--- src/rtl/regfile_wb_arb.sv ---
// Register-file writeback arbiter: a single-cycle pipeline port and a queued
// multi-cycle-unit port share one register-file write port.
module regfile_wb_arb #(
  parameter int DEPTH  = 2,
  parameter int STARVE = 4
) (
  input  logic        i_clk,
  input  logic        i_reset,
  input  logic        i_pipe_wen,
  input  logic [4:0]  i_pipe_waddr,
  input  logic [31:0] i_pipe_wdata,
  input  logic        i_mdu_valid,
  input  logic [4:0]  i_mdu_waddr,
  input  logic [31:0] i_mdu_wdata,
  output logic        o_mdu_ready,
  output logic        o_rf_wen,
  output logic [4:0]  o_rf_waddr,
  output logic [31:0] o_rf_wdata,
  input  logic [4:0]  i_chk_addr1,
  input  logic [4:0]  i_chk_addr2,
  output logic        o_pend_hit,
  output logic        o_stall_req
);

  localparam int PW = (DEPTH > 1) ? $clog2(DEPTH) : 1;
  localparam int CW = $clog2(DEPTH + 1);
  localparam int SW = $clog2(STARVE + 1);

  logic [4:0]       r_addr [DEPTH];
  logic [31:0]      r_data [DEPTH];
  logic [DEPTH-1:0] r_vld;
  logic [PW-1:0]    r_wptr;
  logic [PW-1:0]    r_rptr;
  logic [CW-1:0]    r_count;
  logic [SW-1:0]    r_starve;
  logic             r_rf_wen;
  logic [4:0]       r_rf_waddr;
  logic [31:0]      r_rf_wdata;

  logic             w_pipe_eff;
  logic             w_empty;
  logic             w_ready;
  logic             w_push;
  logic             w_pop;
  logic             w_wr;
  logic [4:0]       w_wr_addr;
  logic [31:0]      w_wr_data;
  logic             w_pend;
  logic [DEPTH-1:0] w_vld_nxt;

  assign w_pipe_eff = i_pipe_wen && (i_pipe_waddr != 5'd0);
  assign w_empty    = (r_count == CW'(0));
  assign w_ready    = (r_count < CW'(DEPTH));
  assign w_push     = i_mdu_valid && w_ready && (i_mdu_waddr != 5'd0);
  assign w_pop      = !w_pipe_eff && !w_empty;
  // A popped entry whose valid bit was cleared by a younger pipeline write still burns the slot.
  assign w_wr       = w_pipe_eff || (w_pop && r_vld[r_rptr]);
  assign w_wr_addr  = w_pipe_eff ? i_pipe_waddr : r_addr[r_rptr];
  assign w_wr_data  = w_pipe_eff ? i_pipe_wdata : r_data[r_rptr];

  // Next valid bits: push sets, pop clears, a matching pipeline write kills older entries.
  always_comb begin
    w_vld_nxt = r_vld;
    for (int i = 0; i < DEPTH; i++) begin
      w_vld_nxt[i] = (w_push && (r_wptr == PW'(i))) ? 1'b1 :
                     (w_pop && (r_rptr == PW'(i))) ? 1'b0 :
                     (w_pipe_eff && (r_addr[i] == i_pipe_waddr)) ? 1'b0 : r_vld[i];
    end
  end

  // Hazard lookup against every still-valid queued destination.
  always_comb begin
    w_pend = 1'b0;
    for (int i = 0; i < DEPTH; i++) begin
      w_pend = w_pend | (r_vld[i] &
               (((i_chk_addr1 != 5'd0) && (r_addr[i] == i_chk_addr1)) ||
                ((i_chk_addr2 != 5'd0) && (r_addr[i] == i_chk_addr2))));
    end
  end

  // Queue payload storage; contents are only meaningful under r_vld.
  always_ff @(posedge i_clk) begin
    if (w_push) begin
      r_addr[r_wptr] <= i_mdu_waddr;
      r_data[r_wptr] <= i_mdu_wdata;
    end
  end

  // Queue control, starvation tracking and registered write port.
  always_ff @(posedge i_clk) begin
    if (i_reset) begin
      r_vld      <= '0;
      r_wptr     <= '0;
      r_rptr     <= '0;
      r_count    <= '0;
      r_starve   <= '0;
      r_rf_wen   <= 1'b0;
      r_rf_waddr <= 5'd0;
      r_rf_wdata <= 32'd0;
    end else begin
      r_vld   <= w_vld_nxt;
      r_count <= r_count + CW'(w_push) - CW'(w_pop);
      if (w_push) begin
        r_wptr <= (r_wptr == PW'(DEPTH - 1)) ? PW'(0) : r_wptr + PW'(1);
      end
      if (w_pop) begin
        r_rptr <= (r_rptr == PW'(DEPTH - 1)) ? PW'(0) : r_rptr + PW'(1);
      end
      if (!w_empty && w_pipe_eff) begin
        r_starve <= (r_starve == SW'(STARVE)) ? r_starve : r_starve + SW'(1);
      end else begin
        r_starve <= '0;
      end
      r_rf_wen <= w_wr;
      if (w_wr) begin
        r_rf_waddr <= w_wr_addr;
        r_rf_wdata <= w_wr_data;
      end
    end
  end

  assign o_mdu_ready = w_ready;
  assign o_pend_hit  = w_pend;
  assign o_stall_req = (r_count == CW'(DEPTH)) || (r_starve == SW'(STARVE));
  assign o_rf_wen    = r_rf_wen;
  assign o_rf_waddr  = r_rf_waddr;
  assign o_rf_wdata  = r_rf_wdata;

endmodule

--- config.mk ---
export PLATFORM = asap7
export DESIGN_NAME = regfile_wb_arb
export DESIGN_NICKNAME = d
export VERILOG_FILES = /design/src/rtl/regfile_wb_arb.sv
export SDC_FILE = /design/constraint.sdc
export NUM_CORES = 1
export LEC_CHECK = 0
export BUFFER_PORTS_ARGS = -buffer_cell BUFx4_ASAP7_75t_R
export CAP_MARGIN = 20
export CORE_UTILIZATION = 35
export CORNER = TC
export CTS_BUF_LIST = BUFx8_ASAP7_75t_R
export CTS_CLUSTER_SIZE = 40
export DETAILED_ROUTE_END_ITERATION = 10
export PLACE_DENSITY = 0.54
export SYNTH_ARGS = -nofsm -noshare
export SYNTH_HDL_FRONTEND = slang
export SYNTH_SLANG_ARGS = --single-unit
--- constraint.sdc ---
# times in ps, capacitances in fF
create_clock -name i_clk -period 340 [get_ports i_clk]
set_clock_uncertainty 20 [all_clocks]
set_input_delay 34 -clock i_clk [delete_from_list [all_inputs] [get_ports i_clk]]
set_output_delay 34 -clock i_clk [all_outputs]
set_load 10 [all_outputs]
--- asap7_excerpts/config.mk ---
# Some lines of asap7/config.mk
# The design's config.mk overrides what is set with ?=.
export DONT_USE_CELLS          = *x1p*_ASAP7* *xp*_ASAP7*
export DONT_USE_CELLS          += SDF* ICG*
export IO_PLACER_H             ?= M4
export IO_PLACER_V             ?= M5
export PLACE_DENSITY ?= 0.60
export MIN_ROUTING_LAYER       ?= M2
export MIN_CLK_ROUTING_LAYER   ?= M4
export MAX_ROUTING_LAYER       ?= M7
--- asap7_excerpts/tech.lef ---
# Some lines of asap7/lef/asap7_tech_1x_201209.lef
LAYER M1
  TYPE ROUTING ;
  DIRECTION VERTICAL ;
  PITCH 0.036 ;
  WIDTH 0.018 ;
END M1
LAYER M2
  TYPE ROUTING ;
  DIRECTION HORIZONTAL ;
  WIDTH 0.018 ;
  PITCH 0.045 0.036 ;
END M2
LAYER M3
  TYPE ROUTING ;
  DIRECTION VERTICAL ;
  PITCH 0.036 ;
  WIDTH 0.018 ;
END M3
LAYER M4
  TYPE ROUTING ;
  DIRECTION HORIZONTAL ;
  PITCH 0.048 ;
  WIDTH 0.024 ;
END M4
LAYER M5
  TYPE ROUTING ;
  DIRECTION VERTICAL ;
  PITCH 0.048 ;
  WIDTH 0.024 ;
END M5
LAYER M6
  TYPE ROUTING ;
  DIRECTION HORIZONTAL ;
  PITCH 0.064 ;
  WIDTH 0.032 ;
END M6
LAYER M7
  TYPE ROUTING ;
  DIRECTION VERTICAL ;
  PITCH 0.064 ;
  WIDTH 0.032 ;
  TYPE ROUTING ;
  DIRECTION VERTICAL ;
END M7
# Some lines of asap7/lef/asap7sc7p5t_28_R_1x_220121a.lef
SITE asap7sc7p5t
  CLASS CORE ;
  SIZE 0.054 BY 0.270 ;
END asap7sc7p5t
--- asap7_excerpts/setRC.tcl ---
# Some lines of asap7/setRC.tcl
# Resistance in kohm and capacitance in fF, per um of wire. Final timing uses extracted values instead.
set_layer_rc -layer M2 -resistance 4.62311E-02 -capacitance 1.84542E-01
set_layer_rc -layer M3 -resistance 3.63251E-02 -capacitance 1.53955E-01
set_layer_rc -layer M4 -resistance 2.03083E-02 -capacitance 1.89434E-01
set_layer_rc -layer M5 -resistance 1.93005E-02 -capacitance 1.71593E-01
set_layer_rc -layer M6 -resistance 1.18619E-02 -capacitance 1.76146E-01
set_layer_rc -layer M7 -resistance 1.25311E-02 -capacitance 1.47030E-01
set_wire_rc -signal -resistance 3.23151E-02 -capacitance 1.73323E-01
set_wire_rc -clock -resistance 5.13971E-02 -capacitance 1.44549E-01
--- asap7_excerpts/cells.lib ---
/* Parts of the Liberty data used for synthesis and timing (excerpt, values as in the source). It
   holds, for a selection of cell families, the type with the most total area after synthesis of the
   first run. Some cells of the worst setup path after layout of the first run are included. Some of
   that path's arcs have their delay table, with only the index points near the path's slews and
   loads. Where several tables fit an arc's edges, the slowest sets its delay; tables that set no
   delay on this path are left out. Units and nominal conditions, the same in each file, are given
   once. Other cells, attributes and tables are omitted. */
/* asap7/lib/NLDM/asap7sc7p5t_INVBUF_RVT_TT_nldm_220122.lib.gz */
library (asap7sc7p5t_INVBUF_RVT_TT_nldm_211120) {
  delay_model : table_lookup;
  capacitive_load_unit (1,ff);
  leakage_power_unit : "1pW";
  time_unit : "1ps";
  voltage_unit : "1V";
  nom_temperature : 25;
  nom_voltage : 0.7;
  operating_conditions (PVT_0P7V_25C) {
    process : 1;
    temperature : 25;
    voltage : 0.7;
  }
  lu_table_template (delay_template_7x7_x1) {
    variable_1 : input_net_transition;
    variable_2 : total_output_net_capacitance;
  }
  cell (BUFx6f_ASAP7_75t_R) {
    area : 0.1458;
    pin (Y) {
      direction : output;
      function : "A";
      max_capacitance : 184.32;
      timing () {
        related_pin : "A";
        timing_sense : positive_unate;
        timing_type : combinational;
        cell_rise (delay_template_7x7_x1) {
          index_1 ("10, 20, 40");
          index_2 ("2.88, 5.76, 11.52");
          values ( \
            "16.4199, 18.8364, 23.095", \
            "19.7255, 22.1322, 26.3731", \
            "24.7103, 27.1907, 31.4782" \
          );
        }
      }
    }
    pin (A) {
      direction : input;
      capacitance : 1.20287;
    }
  }
}
/* asap7/lib/NLDM/asap7sc7p5t_OA_RVT_TT_nldm_211120.lib.gz */
library (asap7sc7p5t_OA_RVT_TT_nldm_211120) {
  lu_table_template (delay_template_7x7_x1) {
    variable_1 : input_net_transition;
    variable_2 : total_output_net_capacitance;
  }
  cell (OA211x2_ASAP7_75t_R) {
    area : 0.11664;
    leakage_power () {
      value : 158.446;
    }
    pin (Y) {
      direction : output;
      function : "(A1 * B * C) + (A2 * B * C)";
      max_capacitance : 92.16;
    }
    pin (A1) {
      direction : input;
      capacitance : 0.488092;
    }
    pin (A2) {
      direction : input;
      capacitance : 0.516908;
    }
    pin (B) {
      direction : input;
      capacitance : 0.393812;
    }
    pin (C) {
      direction : input;
      capacitance : 0.404454;
    }
  }
  cell (OA21x2_ASAP7_75t_R) {
    area : 0.10206;
    pin (Y) {
      direction : output;
      function : "(A1 * B) + (A2 * B)";
      max_capacitance : 92.16;
      timing () {
        related_pin : "A1";
        timing_sense : positive_unate;
        timing_type : combinational;
        cell_rise (delay_template_7x7_x1) {
          index_1 ("5, 10, 20");
          index_2 ("1.44, 2.88, 5.76");
          values ( \
            "21.0349, 24.7127, 31.0961", \
            "22.5516, 26.2269, 32.6024", \
            "25.8528, 29.4723, 35.859" \
          );
        }
      }
    }
    pin (A1) {
      direction : input;
      capacitance : 0.554684;
    }
    pin (A2) {
      direction : input;
      capacitance : 0.584891;
    }
    pin (B) {
      direction : input;
      capacitance : 0.572654;
    }
  }
}
/* asap7/lib/NLDM/asap7sc7p5t_SEQ_RVT_TT_nldm_220123.lib */
library (asap7sc7p5t_SEQ_RVT_TT_nldm_220123) {
  lu_table_template (delay_template_7x7) {
    variable_1 : input_net_transition;
    variable_2 : total_output_net_capacitance;
  }
  cell (DFFHQNx1_ASAP7_75t_R) {
    area : 0.2916;
    leakage_power () {
      value : 229.737;
    }
    pin (QN) {
      direction : output;
      function : "IQN";
      max_capacitance : 46.08;
    }
    pin (CLK) {
      direction : input;
      capacitance : 0.474736;
    }
    pin (D) {
      direction : input;
      capacitance : 0.558822;
    }
    ff (IQN,IQNN) {
      clocked_on : "CLK";
      next_state : "!D";
    }
  }
  cell (DFFHQNx2_ASAP7_75t_R) {
    area : 0.30618;
    pin (QN) {
      direction : output;
      function : "IQN";
      max_capacitance : 92.16;
      timing () {
        related_pin : "CLK";
        timing_sense : non_unate;
        timing_type : rising_edge;
        cell_fall (delay_template_7x7) {
          index_1 ("10, 20");
          index_2 ("2.88, 5.76");
          values ( \
            "64.7409, 74.138", \
            "68.0518, 77.445" \
          );
        }
      }
    }
    pin (CLK) {
      direction : input;
      capacitance : 0.474859;
    }
    pin (D) {
      direction : input;
      capacitance : 0.559029;
    }
    ff (IQN,IQNN) {
      clocked_on : "CLK";
      next_state : "!D";
    }
  }
}
/* asap7/lib/NLDM/asap7sc7p5t_SIMPLE_RVT_TT_nldm_211120.lib.gz */
library (asap7sc7p5t_SIMPLE_RVT_TT_nldm_211120) {
  lu_table_template (delay_template_7x7_x1) {
    variable_1 : input_net_transition;
    variable_2 : total_output_net_capacitance;
  }
  cell (AND3x1_ASAP7_75t_R) {
    area : 0.08748;
    pin (Y) {
      direction : output;
      function : "(A * B * C)";
      max_capacitance : 46.08;
      timing () {
        related_pin : "C";
        timing_sense : positive_unate;
        timing_type : combinational;
        cell_rise (delay_template_7x7_x1) {
          index_1 ("5, 10, 20");
          index_2 ("0.72, 1.44, 2.88");
          values ( \
            "23.3016, 27.0503, 33.5195", \
            "24.2844, 28.0267, 34.4878", \
            "26.0358, 29.7683, 36.2138" \
          );
        }
      }
    }
    pin (A) {
      direction : input;
      capacitance : 0.589755;
    }
    pin (B) {
      direction : input;
      capacitance : 0.553015;
    }
    pin (C) {
      direction : input;
      capacitance : 0.55229;
    }
  }
  cell (NOR2x1_ASAP7_75t_R) {
    area : 0.08748;
    leakage_power () {
      value : 82.0628;
    }
    pin (Y) {
      direction : output;
      function : "(!A * !B)";
      max_capacitance : 46.08;
    }
    pin (A) {
      direction : input;
      capacitance : 1.00136;
    }
    pin (B) {
      direction : input;
      capacitance : 1.01718;
    }
  }
  cell (XOR2x2_ASAP7_75t_R) {
    area : 0.16038;
    pin (Y) {
      direction : output;
      function : "(A * !B) + (!A * B)";
      max_capacitance : 92.16;
      timing () {
        related_pin : "A";
        timing_sense : negative_unate;
        timing_type : combinational;
        when : "B";
        cell_rise (delay_template_7x7_x1) {
          index_1 ("20, 40, 80");
          index_2 ("1.44, 2.88");
          values ( \
            "37.0541, 40.8184", \
            "42.2355, 46.0374", \
            "49.7168, 53.4988" \
          );
        }
      }
    }
    pin (A) {
      direction : input;
      capacitance : 0.920837;
    }
    pin (B) {
      direction : input;
      capacitance : 0.972031;
    }
  }
}
**Use of the excerpt's cells after synthesis of the first run**

Cells by type:

| library cell | count | area of all instances (sq um) |
|---|---|---|
| DFFHQNx1 | 122 | 35.575 |
| NOR2x1 | 114 | 9.973 |
| OA211x2 | 74 | 8.631 |
| XOR2x2 | 20 | 3.208 |
| AND3x1 | 9 | 0.787 |
| OA21x2 | 3 | 0.306 |
| BUFx6f | 2 | 0.292 |
| types not in the excerpt (18) | 324 | 25.748 |
| total | 668 | 84.520 |

**Worst setup path after layout of the first run, arc by arc**

With extracted wires. A load is pins plus wire; the timer also models wire resistance, so a delay can differ from the table's value at that load.

- Path kind: flip-flop to output port
- Launch clock arrival: 62.4 ps

Arcs:

| library cell | timing arc | transitions | wire delay to the input (ps) | input slew (ps) | load capacitance (fF) | arc delay (ps) |
|---|---|---|---|---|---|---|
| DFFHQNx2 | CLK->QN | rise->fall | 0.0 | 15.6 | 3.32 | 67.9 |
| XOR2x2 | A->Y | fall->rise | 0.4 | 32.4 | 0.63 | 38.1 |
| AND4x1 | B->Y | rise->rise | 0.0 | 9.3 | 0.79 | 29.3 |
| AND3x1 | C->Y | rise->rise | 0.1 | 15.0 | 0.69 | 25.0 |
| OA21x2 | A1->Y | rise->rise | 0.1 | 12.3 | 0.63 | 21.3 |
| AO21x1 | B->Y | rise->rise | 0.0 | 8.7 | 1.80 | 19.5 |
| BUFx6f | A->Y | rise->rise | 0.3 | 20.7 | 10.38 | 25.1 |

- Arrival time: 290.7 ps
- Required time: 286.0 ps
- Setup slack: -4.7 ps

==> reports/summary.md, run 1 <==
The hold violation total from the final report came out at 0. The floorplan step defined a core boundary enclosing 239 sq um. The tools report the total number of yosys warnings as 1. Compared with the post-synthesis result, the final layout area differs by 33.5%. The ratio of cells with drive above 1 in the final layout is 0.457, and the power density relative to cell area is 13600 mW/mm^2. The run gives 2 as the deepest clock path buffer count. In this run the remaining antenna-violating nets after routing total 0. After detailed routing, the total wire length is 1850 um.

Port buffering added 128 buffers. The root buffer cell chosen for the clock tree is BUFx8. The number of setup violations in the final report was 1. The period utilization is 1.01.

The analysis attributes to net switching a power of 496 uW. The final reports fail on setup timing. Primary flip-flop cell chosen by synthesis mapping: DFFHQNx1. Counting every instance in the synthesized netlist gives 668. Timing would allow up to 2.90 GHz. After routing, the total negative slack on setup checks comes to -4.67 ps. The final route contains 6442 vias. The first global-routing pass estimated 2970 um of wire. The run gives 4 as the CTS H-tree depth. The logs give 0.654 for the tightest slew margin relative to the limit and 0 for the global-route congestion overflow total. The sequential share of the synthesized area was 0.421.

For the final number of max-transition violations, the log shows 0. The worst setup path is captured at an output pin. Along the worst path, the maximum fanout reaches 3. Row generation in the floorplan step produced 57 rows. The run gives 129 as the top-level I/O count. The run gives 21 ps as the internal reg-to-reg setup slack. After the last flow step, the layout net total stands at 997. Data on the critical path arrives at its endpoint at 291 ps. The number of global-route vias before repair was 6487.

The logs give 0.416 for the portion of total power attributed to sequential cells and 0 for the number of max-cap violations. The pin count of the biggest net entering global routing was 45; the switching part of the total was 0.323. The via density per instance came out at 6.22.

In this run the mean area of a mapped cell was 0.127 sq um. Clock tree synthesis found a total of 122 sinks. Synthesis instantiated 25 different standard cells from the library.

The number of antenna diodes in the final layout is 0. Initial detailed-routing violation count: 95. On the final layout, the worst hold slack is 6.31 ps. The final RePlAce weighted congestion came out at 0.526. The number of synthesized register bits came out at 122.

The part of the total power dissipated in combinational logic is 0.328. The initial cell density of the core is 0.354. The TritonCTS buffer count is 17.

The share of flip-flops with an asynchronous set or reset after synthesis was 0. Setup repair after global routing could not meet its margin everywhere. Type of the most critical hold path: primary input to flip-flop. The total internal power was 1040 uW. The logs give 308 sq um for the area of the die and 0.255 for the clock share of power. The floorplan step set the die height to 17.5 um. The logs give -4.67 ps for the smallest setup slack after layout and 1233 for the number of fill cells. Dividing the detail-routed wire length by the instance count gives 1.79 um. For this run, the detailed router's first-pass iteration total came to 3. The aggregate global-route resource usage came out at 0.0744. By startpoint and endpoint, the worst setup path is classified as flip-flop to output pin. The flow ran to the end, but the final reports show violations. The peak supply drop is 3720 uV. The clock latency on the worst-skew pair was 64 ps. Residual DRC count: 0. The clock edge transition at the registers on the reported setup and hold paths is 17 ps. After layout, the minimum clock period comes to 345 ps. The die is 17.5 um wide. When the netlist entered floorplanning its net count stood at 756. At the pin with the least slew margin, the transition time is 111 ps.

At the worst endpoint, the required time is 286 ps. The tools report the leakage dissipation as 0.0997 uW. In this run the cell area of the synthesized design comes to 84.5 sq um. STA classifies the critical path startpoint as a flip-flop.

The final HPWL from detailed placement is 1300 um. TritonCTS built the clock tree.
==> through the flow <==
stage | instances | area, sq um | utilization | setup WS [ps] | total power [uW]
after global placement | 887 | 99.7 | 0.418 | 33.1 | 1130
after floorplan | 668 | 84.5 | - | 17.4 | 1040
after CTS | 1036 | 113 | 0.473 | -5.65 | 1540
after detailed placement | 887 | 99.7 | 0.418 | 28.9 | 1130
final | 1036 | 113 | 0.473 | -4.67 | 1540
after global routing | 1036 | 113 | 0.473 | -15.3 | 1580
==> placed cells by master, fill, tap and decap left out, drive strengths merged <==
master	synthesis	routed
AO32	4	4
XNOR2	13	13
OR2	3	3
AND4	3	3
AND2	6	6
BUF	43	284
OR5	4	4
XOR2	20	20
OR4	2	2
OAI21	1	1
NOR2	114	114
INV	85	98
DFFHQN	122	122
OA211	74	74
AOI21	1	1
OA21	3	3
OR3	40	40
AND3	9	9
NAND3	1	1
NAND2	41	41
AO21	79	79
==> metal layers <==
layer  wire length [um]  up-vias  track usage
M1                    -     2685            -
M7                    0        -            0
M4                  121       75       0.0257
M3                  867      276        0.149
M6                    0        0            0
M2                  795     3406        0.165
M5                   65        0       0.0230
==> path summary, 6_finish.rpt <==
path                            cells after the start              to            start
worst min-delay path                                3   o_rf_wdata[5]  i_pipe_wdata[5]
worst max-delay path                                6      o_pend_hit     r_addr[0][0]
worst min register to register                      2   r_data[0][27]    r_data[0][27]
worst max register to register                      6  o_rf_wdata[28]       r_count[0]
==> layout make-up <==
| cell class | instances | area, sq um | area share |
|---|---|---|---|
| well taps | 114 | 3.32 | 0.0295 |
| clock buffers | 19 | 3.32 | 0.0295 |
| repair buffers | 265 | 24.0 | 0.213 |
| clock inverters | 13 | 1.15 | 0.0102 |
| flip-flops and latches | 122 | 35.6 | 0.316 |
| multi-input cells | 418 | 41.7 | 0.369 |
| inverters | 85 | 3.73 | 0.0331 |
==> registers in the layout (all words and copies together) (netlist names), named ones only <==
name,cells
r_starve,3
o_rf_wen,1
r_vld,2
o_rf_wdata,32
o_rf_waddr,5
r_wptr,1
r_addr,10
r_data,64
r_count,2
r_rptr,1
==> worst max-delay path: stages, from the launching register on <==
cell and delay [ps]:
DFFHQNx2 68, XOR2x2 38, AND4x1 29, AND3x1 25, OA21x2 21, AO21x1 19, BUFx6f 25
==> power groups by stage <==
stage                     clock network [uW]  logic [uW]  registers, uW
after floorplan                            0         387            652
after global placement                     0         476            653
after detailed placement                   0         479            654
after CTS                                397         508            641
after global routing                     409         528            646
final                                    393         505            640
==> kinds of logic after synthesis <==
kind of cell	count (synthesis)	share of synthesized area
AND/OR/NAND/NOR	223	0.235
AO/OA/AOI/OAI	162	0.196
buffers and inverters	128	0.0861
flip-flops	122	0.421
XOR/XNOR	33	0.0626
==> cells in the mapped netlist, types with 9 or more instances <==
library cell	instances	area share
DFFHQNx1	122	0.42
NOR2x1	114	0.12
INVx1	85	0.044
AO21x1	79	0.082
OA211x2	74	0.10
NAND2x1	40	0.041
OR3x1	40	0.041
BUFx2	34	0.029
XOR2x2	20	0.038
XNOR2x2	13	0.025
AND3x1	9	0.0093
==> what timing repair did <==
action | 4_1_cts | 5_1_grt
hold endpoints to repair | 114 | 0
setup buffers | 2 | 0
resized for setup | 4 | 0
pin swaps | 0 | 3
hold buffers | 115 | 0
endpoints found under the setup margin | 1 | 1
Note: power is estimated with default switching activity, not from simulation.
==> run 2, diff against run 1 <==
--- a/constraint.sdc
+++ b/constraint.sdc
@@ -5,2 +5,2 @@
 set_output_delay 34 -clock i_clk [all_outputs]
-set_load 10 [all_outputs]
+set_load 2 [all_outputs]
==> run 2 against run 1 <==
Compared with the run above: the flow now finishes without violations; final cell count up 0.77%; die area unchanged; register-to-register slack better by 6 ps; largest power group unchanged; highest routed layer unchanged.
==> reports/summary.md, run 2 (synthesized netlist as in run 1, its figures left out) <==
The run gives 4 (+1) as the first-pass iteration count of the detailed router. The flow ran to the end, and the final reports show no timing, DRC or antenna violations. More flip-flops sit in one register than any other, and that register is r_data. The tools report the overall routed net length as 1860 um (+0.32%). The number of cell rows was 57 (unchanged). The top-level I/O count came out at 129 (unchanged). Area of the die: 308 sq um (unchanged).

The final core utilization is 0.475 (+0.00220), and the peak supply drop is 4050 uV (+8.6%). The run gives 0.695 (+0.0410) as the tightest slew margin relative to the limit. The slew at the pin closest to its max-slew limit is 97.6 ps (-13.1 ps), and the number of flip-flops in the largest register is 64 (unchanged). The initial cell density of the core is 0.354 (unchanged). Clock tree synthesis selected as its root buffer the cell BUFx8. The worst setup path is of the flip-flop to output pin kind.

The clock edge transition at the registers on the reported setup and hold paths came out at 15 ps (-3 ps). The worst register-to-register path begins at r_count[1]. For the wire length on M4, the log shows 129 um (+6.6%). The via density per instance is 6.17 (-0.75%), and the smallest setup slack after layout is 5.77 ps (+10.4 ps). Type of the most critical hold path: primary input to flip-flop. TritonCTS built the clock tree. Compared with the post-synthesis result, the final layout area differs by 34.1%.

The signal on the critical path passes through XOR2x2, AND4x1, AND3x1, OA21x2, AO21x1, BUFx4f. The M2 layer wirelength in the final routing was 770 um (-3.1%); the quantity of I/O buffers inserted on ports was 128 (unchanged). The final non-filler cell area was 113 sq um (+0.47%). The CTS H-tree depth is 4 (unchanged), and the M3 routed wirelength is 893 um (+3.0%). The cell count of the worst hold path works out to 3 (unchanged). The number of max-cap violations is 0 (unchanged), and the number of fill cells is 1243 (+0.81%). The run gives 1350 um (+4.5%) as the final HPWL from detailed placement. The area of the core is 239 sq um (unchanged), and the final number of max-transition violations is 0 (unchanged). Setup repair after global routing could not meet its margin everywhere. Post-route worst hold slack: 3.23 ps (-3.08 ps).

The top cell types in the final layout, fill and taps aside, are 127 x BUFx4, 120 x DFFHQNx1, 114 x NOR2x1. The number of setup violations in the final report was 0 (-1); the routed wire length per instance was 1.78 um (-0.44%). The tools report the deepest clock path buffer count as 2 (unchanged). The run gives 63 ps (about the same) as the clock latency on the worst-skew pair. The most frequent standard cell in the layout excluding fill and tap cells was BUFx4. The pin count of the biggest net entering global routing was 44 (-2.2%). The initial detailed-routing violation count came out at 108 (+14%). The width of the die is 17.5 um (unchanged), and the TritonCTS buffer count is 17 (unchanged). The worst-path maximum fanout was 3 (unchanged). Residual DRC count: 0 (unchanged). The worst setup path is captured at an output pin. Critical register-to-register path endpoint: o_rf_wdata[22].

The global-route congestion overflow total was 0 (unchanged); the power density relative to cell area was 13000 mW/mm^2 (-4.5%). The logs give 6381 (-1.6%) for the number of global-route vias before repair and 280 ps (-10 ps) for the worst path arrival time. STA classifies the critical path startpoint as a flip-flop. The logs give 101 sq um (+0.95%) for the cell area after placement and 3000 um (+0.98%) for the wire length of the first global-routing pass. The data required time at the worst endpoint is 286 ps (about the same). Critical path's largest stage delay: 67 ps (about the same).

For the final RePlAce weighted congestion, the log shows 0.528 (+0.42%). The placement-stage worst setup slack is 32.5 ps (+3.61 ps). The leakage dissipation is 0.101 uW (+1.0%), and the ratio of cells with drive above 1 in the final layout is 0.458 (+0.00145).

The run gives 6443 (+0.016%) as the overall via count from detail_route. The residual antenna-violating net count after detailed routing came out at 0 (unchanged). For the internal reg-to-reg setup slack, the log shows 27 ps (+6 ps). The cell with the biggest individual delay on the critical path is DFFHQNx2. The number of sinks on the clock net is 122 (unchanged), and the sum of negative setup slack is 0 ps (+4.67 ps). The die boundary height is 17.5 um (unchanged). The endpoint with the worst hold slack was o_rf_waddr[4]. The maximum operating frequency is 2.99 GHz (+3.1%). The tools report the startpoint of the worst hold path as i_pipe_waddr[4].

The final period demand of the worst path came out at 334 ps (-10.4 ps). The hold violation total from the final report came out at 0 (unchanged). The period utilization was 0.983 (-0.0307).

The count of cells along the worst register-to-register path is 7 (+1), and the final net count is 1005 (+0.80%). Number of diodes added for antenna fixing: 0 (unchanged). The run gives 0.0754 (+0.000990) as the aggregate global-route resource usage.
-- run 2: changes by cell type in the layout (fill, tap and decap cells not counted) --
| cell | change |
|---|---|
| BUFx10 | +2 |
| BUFx2 | -2 |
| BUFx3 | +9 |
| BUFx4f | +1 |
| BUFx6f | -2 |
| BUFx8 | -1 |
| DFFHQNx1 | +1 |
| DFFHQNx2 | -1 |
| INVx1 | +2 |
| INVx2 | +3 |
| INVx5 | -3 |
| INVx6 | -1 |
-- run 2: stage by stage --
step	power, uW	std cells
floorplan	994	668
global placement	1090	896
detailed placement	1100	896
CTS	1490	1044
global route	1520	1044
finish	1480	1044
-- run 2: report_power, final --
group	internal [uW]	leakage (uW)	switching, uW	total [uW]
clock	193	0.00532	174	366
sequential	566	0.0280	72.5	638
combinational	277	0.0674	194	471
total	1040	0.101	440	1480
-- run 2: layer usage --
metal / up-vias / global-route usage / share of wire
M1: 2701 / - / -
M2: 3412 / 0.167 / 0.41
M3: 248 / 0.153 / 0.48
M4: 82 / 0.0254 / 0.069
M5: 0 / 0.0224 / 0.034
M6: 0 / 0 / 0
M7: - / 0 / 0
-- run 2: critical path: cells and delay by family, from the launching register on --
family                    cells  cell delay (ps)
buffers and inverters         1               20
and+or+nand+nor               2               53
xor gates and xnor gates      1               38
AOI/OAI and AO/OA             2               39
DFF                           1               67
-- run 2: area by class of cell --
| cell class | instances | area [sq um] | share of cell area |
|---|---|---|---|
| inverter | 85 | 3.73 | 0.0329 |
| clock buffer | 18 | 3.15 | 0.0278 |
| clock inverter | 14 | 0.991 | 0.00875 |
| multi-input combinational | 418 | 41.7 | 0.368 |
| sequential | 122 | 35.6 | 0.314 |
| timing repair buffer | 273 | 24.9 | 0.219 |
| tap | 114 | 3.32 | 0.0293 |
-- run 2: worst max path at each step --
| stage | from | end | slack [ps] | depth (start not counted) |
|---|---|---|---|---|
| floorplan | r_count[1] | o_rf_wdata[9] | 39 | 7 |
| global placement | i_mdu_waddr[4] | r_data[0][28] | 35 | 7 |
| detailed placement | r_count[1] | o_rf_wdata[22] | 33 | 7 |
| CTS | r_addr[0][0] | o_pend_hit | 0.4 | 6 |
| global route | r_addr[0][1] | o_pend_hit | -5 | 6 |
| finish | r_addr[0][0] | o_pend_hit | 6 | 6 |
-- run 2: timing repair --
action                                  CTS  global route
resized for setup                         3             0
hold endpoints to repair                114             0
pin swaps                                 1             4
setup buffers                             3             0
hold buffers                            113             0
endpoints found under the setup margin    1             1
gates cloned                              0             0
==> run 3, diff against run 2 <==
- CORE_UTILIZATION: 35 -> 50
- CTS_BUF_LIST: BUFx8_ASAP7_75t_R -> not set
- PLACE_DENSITY: 0.54 -> 0.72
==> run 3 against run 2 <==
Compared with the run above: the run now ends with setup timing unresolved; cell area increased by 8.4%; final cell count rose by 8.5%; global-route usage increased by 3.0 points; via count grew 9.7%; clock power rose by 55%; register-to-register slack got worse by 10 ps; highest routed layer unchanged; total power increased by 17%.
==> reports/summary.md, run 3 (synthesized netlist as in run 1, its figures left out) <==
The flow ran to the end, but the final reports show violations. The final reports fail on setup timing. Leaving out fill and tap cells, the most frequent cells in the layout are 228 x BUFx2, 128 x BUFx4, 120 x DFFHQNx1.

The run gives 46 (+4.5%) as the pin count of the biggest net entering global routing. The area of the die was 225 sq um (-27%); the ratio of cells with drive above 1 in the final layout was 0.517 (+0.0588). The slew at the pin closest to its max-slew limit is 123 ps (+25.5 ps). Type of the most critical hold path: primary input to flip-flop. The run gives 3130 um (+4.2%) as the wire length of the first global-routing pass. The run gives 0 (unchanged) as the final number of max-transition violations.

The run gives 0 (unchanged) as the number of diodes added for antenna fixing. The leakage dissipation was 0.112 uW (+11%). The worst-path maximum fanout was 3 (unchanged); the top-level I/O count was 129 (unchanged).

The number of buffers and inverters on the critical path came out at 1 (unchanged). The number of flip-flops in the largest register is 64 (unchanged), and the overall routed net length is 1900 um (+2.2%). The total power came out at 1720 uW (+17%). The tools report the hold violation total from the final report as 0 (unchanged). Residual antenna-violating net count after detailed routing: 0 (unchanged).

The critical path's largest stage delay was 69 ps (about the same). The number of setup violations in the final report came out at 1 (+1). The first-pass iteration count of the detailed router was 4 (unchanged); the routed wire length per instance was 1.68 um (-5.8%). The final period demand of the worst path is 358 ps (+24.2 ps).

The final net count is 1114 (+11%). The number of cell rows was 47 (-18%). The global-route congestion overflow total was 0 (unchanged).

The period utilization is 1.05 (+0.0711). The via density per instance works out to 6.24 (+1.1%). Counting flops per register, the top entry is r_data.

The power density relative to cell area works out to 14000 mW/mm^2 (+7.5%). Walking the worst path, the cells encountered are XOR2x2, AND4x1, AND3x1, OA21x2, AO21x1, BUFx4f. The aggregate global-route resource usage was 0.105 (+0.0298). The critical path is of the flip-flop to output pin type. The residual DRC count came out at 0 (unchanged). The width of the die is 15.0 um (-14%), and the clock latency on the worst-skew pair is 83 ps (+20 ps). STA classifies the critical path endpoint as an output pin. The logs give 0.615 (-0.0798) for the tightest slew margin relative to the limit and 4400 uV (+8.8%) for the peak supply drop. The CTS H-tree depth is 4 (unchanged), and the die boundary height is 15.0 um (-14%). The number of sinks on the clock net is 122 (unchanged).

The tools report the number of global-route vias before repair as 7041 (+10%). The tree is rooted in a BUFx4. Most frequent standard cell in the layout excluding fill and tap cells: BUFx2.

The overall via count from detail_route is 7069 (+9.7%), and the deepest clock path buffer count is 2 (unchanged). The run gives 0 (unchanged) as the number of max-cap violations. The sum of negative setup slack is -18.4 ps (-18.4 ps). The logs give 0.550 (+4.1%) for the final RePlAce weighted congestion and 286 ps (about the same) for the data required time at the worst endpoint. The run gives 125 (+16%) as the initial detailed-routing violation count. The category of cells accounting for the largest share of critical-path delay is flip-flops. The number of fill cells came out at 799 (-36%). STA classifies the critical path startpoint as a flip-flop. For the area of the core, the log shows 164 sq um (-31%). The maximum operating frequency is 2.79 GHz (-6.7%).

TritonCTS built the clock tree. The initial cell density of the core came out at 0.514 (+0.160). Setup repair after global routing could not meet its margin everywhere.

The area growth from synthesis to layout is 45.4%. The clock edge transition at the registers on the reported setup and hold paths was 15 ps (about the same). The slowest stage of the critical path is the DFFHQNx2 cell.

The tools report the final HPWL from detailed placement as 1220 um (-10%). The run gives 304 ps (+24 ps) as the worst path arrival time. The placement-stage worst setup slack was 28.7 ps (-3.78 ps); the quantity of I/O buffers inserted on ports was 128 (unchanged). The TritonCTS buffer count was 17 (unchanged); the smallest setup slack after layout was -18.4 ps (-24.2 ps).
==> run 3: cell types whose count changed in the layout (fill, tap and decap cells not counted), sizes merged <==
cell	delta
BUF	+116
INV	-8
CKINVDC	+1
==> run 3: what timing repair did <==
item | CTS | global route
endpoints found under the setup margin | 1 | 1
pin swaps | 4 | 3
hold buffers | 183 | 45
resized for setup | 3 | 0
setup buffers | 5 | 0
hold endpoints to repair | 114 | 22
==> run 3: report_power, final <==
part	total, uW	leakage, uW	switching, uW	internal (uW)
clock	566	0.00973	191	375
sequential	641	0.0280	74.5	567
combinational	513	0.0739	207	306
==> run 3: area by class of cell <==
| class | instances | area, sq um | share of cell area |
|---|---|---|---|
| Clock buffer | 25 | 5.85 | 0.0476 |
| Sequential cell | 122 | 35.6 | 0.290 |
| Inverter | 85 | 3.73 | 0.0304 |
| Tap cell | 94 | 2.74 | 0.0223 |
| Timing Repair Buffer | 382 | 32.4 | 0.264 |
| Clock inverter | 7 | 0.860 | 0.00700 |
| Multi-Input combinational cell | 418 | 41.7 | 0.339 |
==> run 3: per-layer routing <==
metal | vias up | track usage | wire length (um)
M7 | - | 0 | 0
M6 | 0 | 0 | 0
M5 | 0 | 0.0393 | 88
M4 | 88 | 0.0289 | 157
M3 | 341 | 0.221 | 947
M2 | 3721 | 0.222 | 705
M1 | 2919 | - | -
==> run 3: stage by stage <==
stage	cells	utilization	hold WS (ps)	instance area, sq um
after detailed placement	868	0.602	36.3	99.1
after CTS	1088	0.727	-31.3	120
after global placement	868	0.602	36.1	99.1
after global routing	1133	0.747	0.187	123
after floorplan	668	-	8.71	84.5
final	1133	0.747	5.25	123
==> run 3: final timing paths <==
kind | startpoint | to | slack, ps | cells after the start
setup reg to reg | r_count[1] | r_data[0][24] | 17 | 7
hold reg to reg | r_data[0][28] | r_data[0][28] | 52 | 2
setup / recovery | r_addr[0][1] | o_pend_hit | -18 | 6
hold / removal | i_pipe_wdata[20] | o_rf_wdata[20] | 5 | 4
==> run 3: tightest hold or removal path: cells and delay by family <==
family / cells / cell delay (ps)
compound gates: 1 / 30
buf+inv: 3 / 56
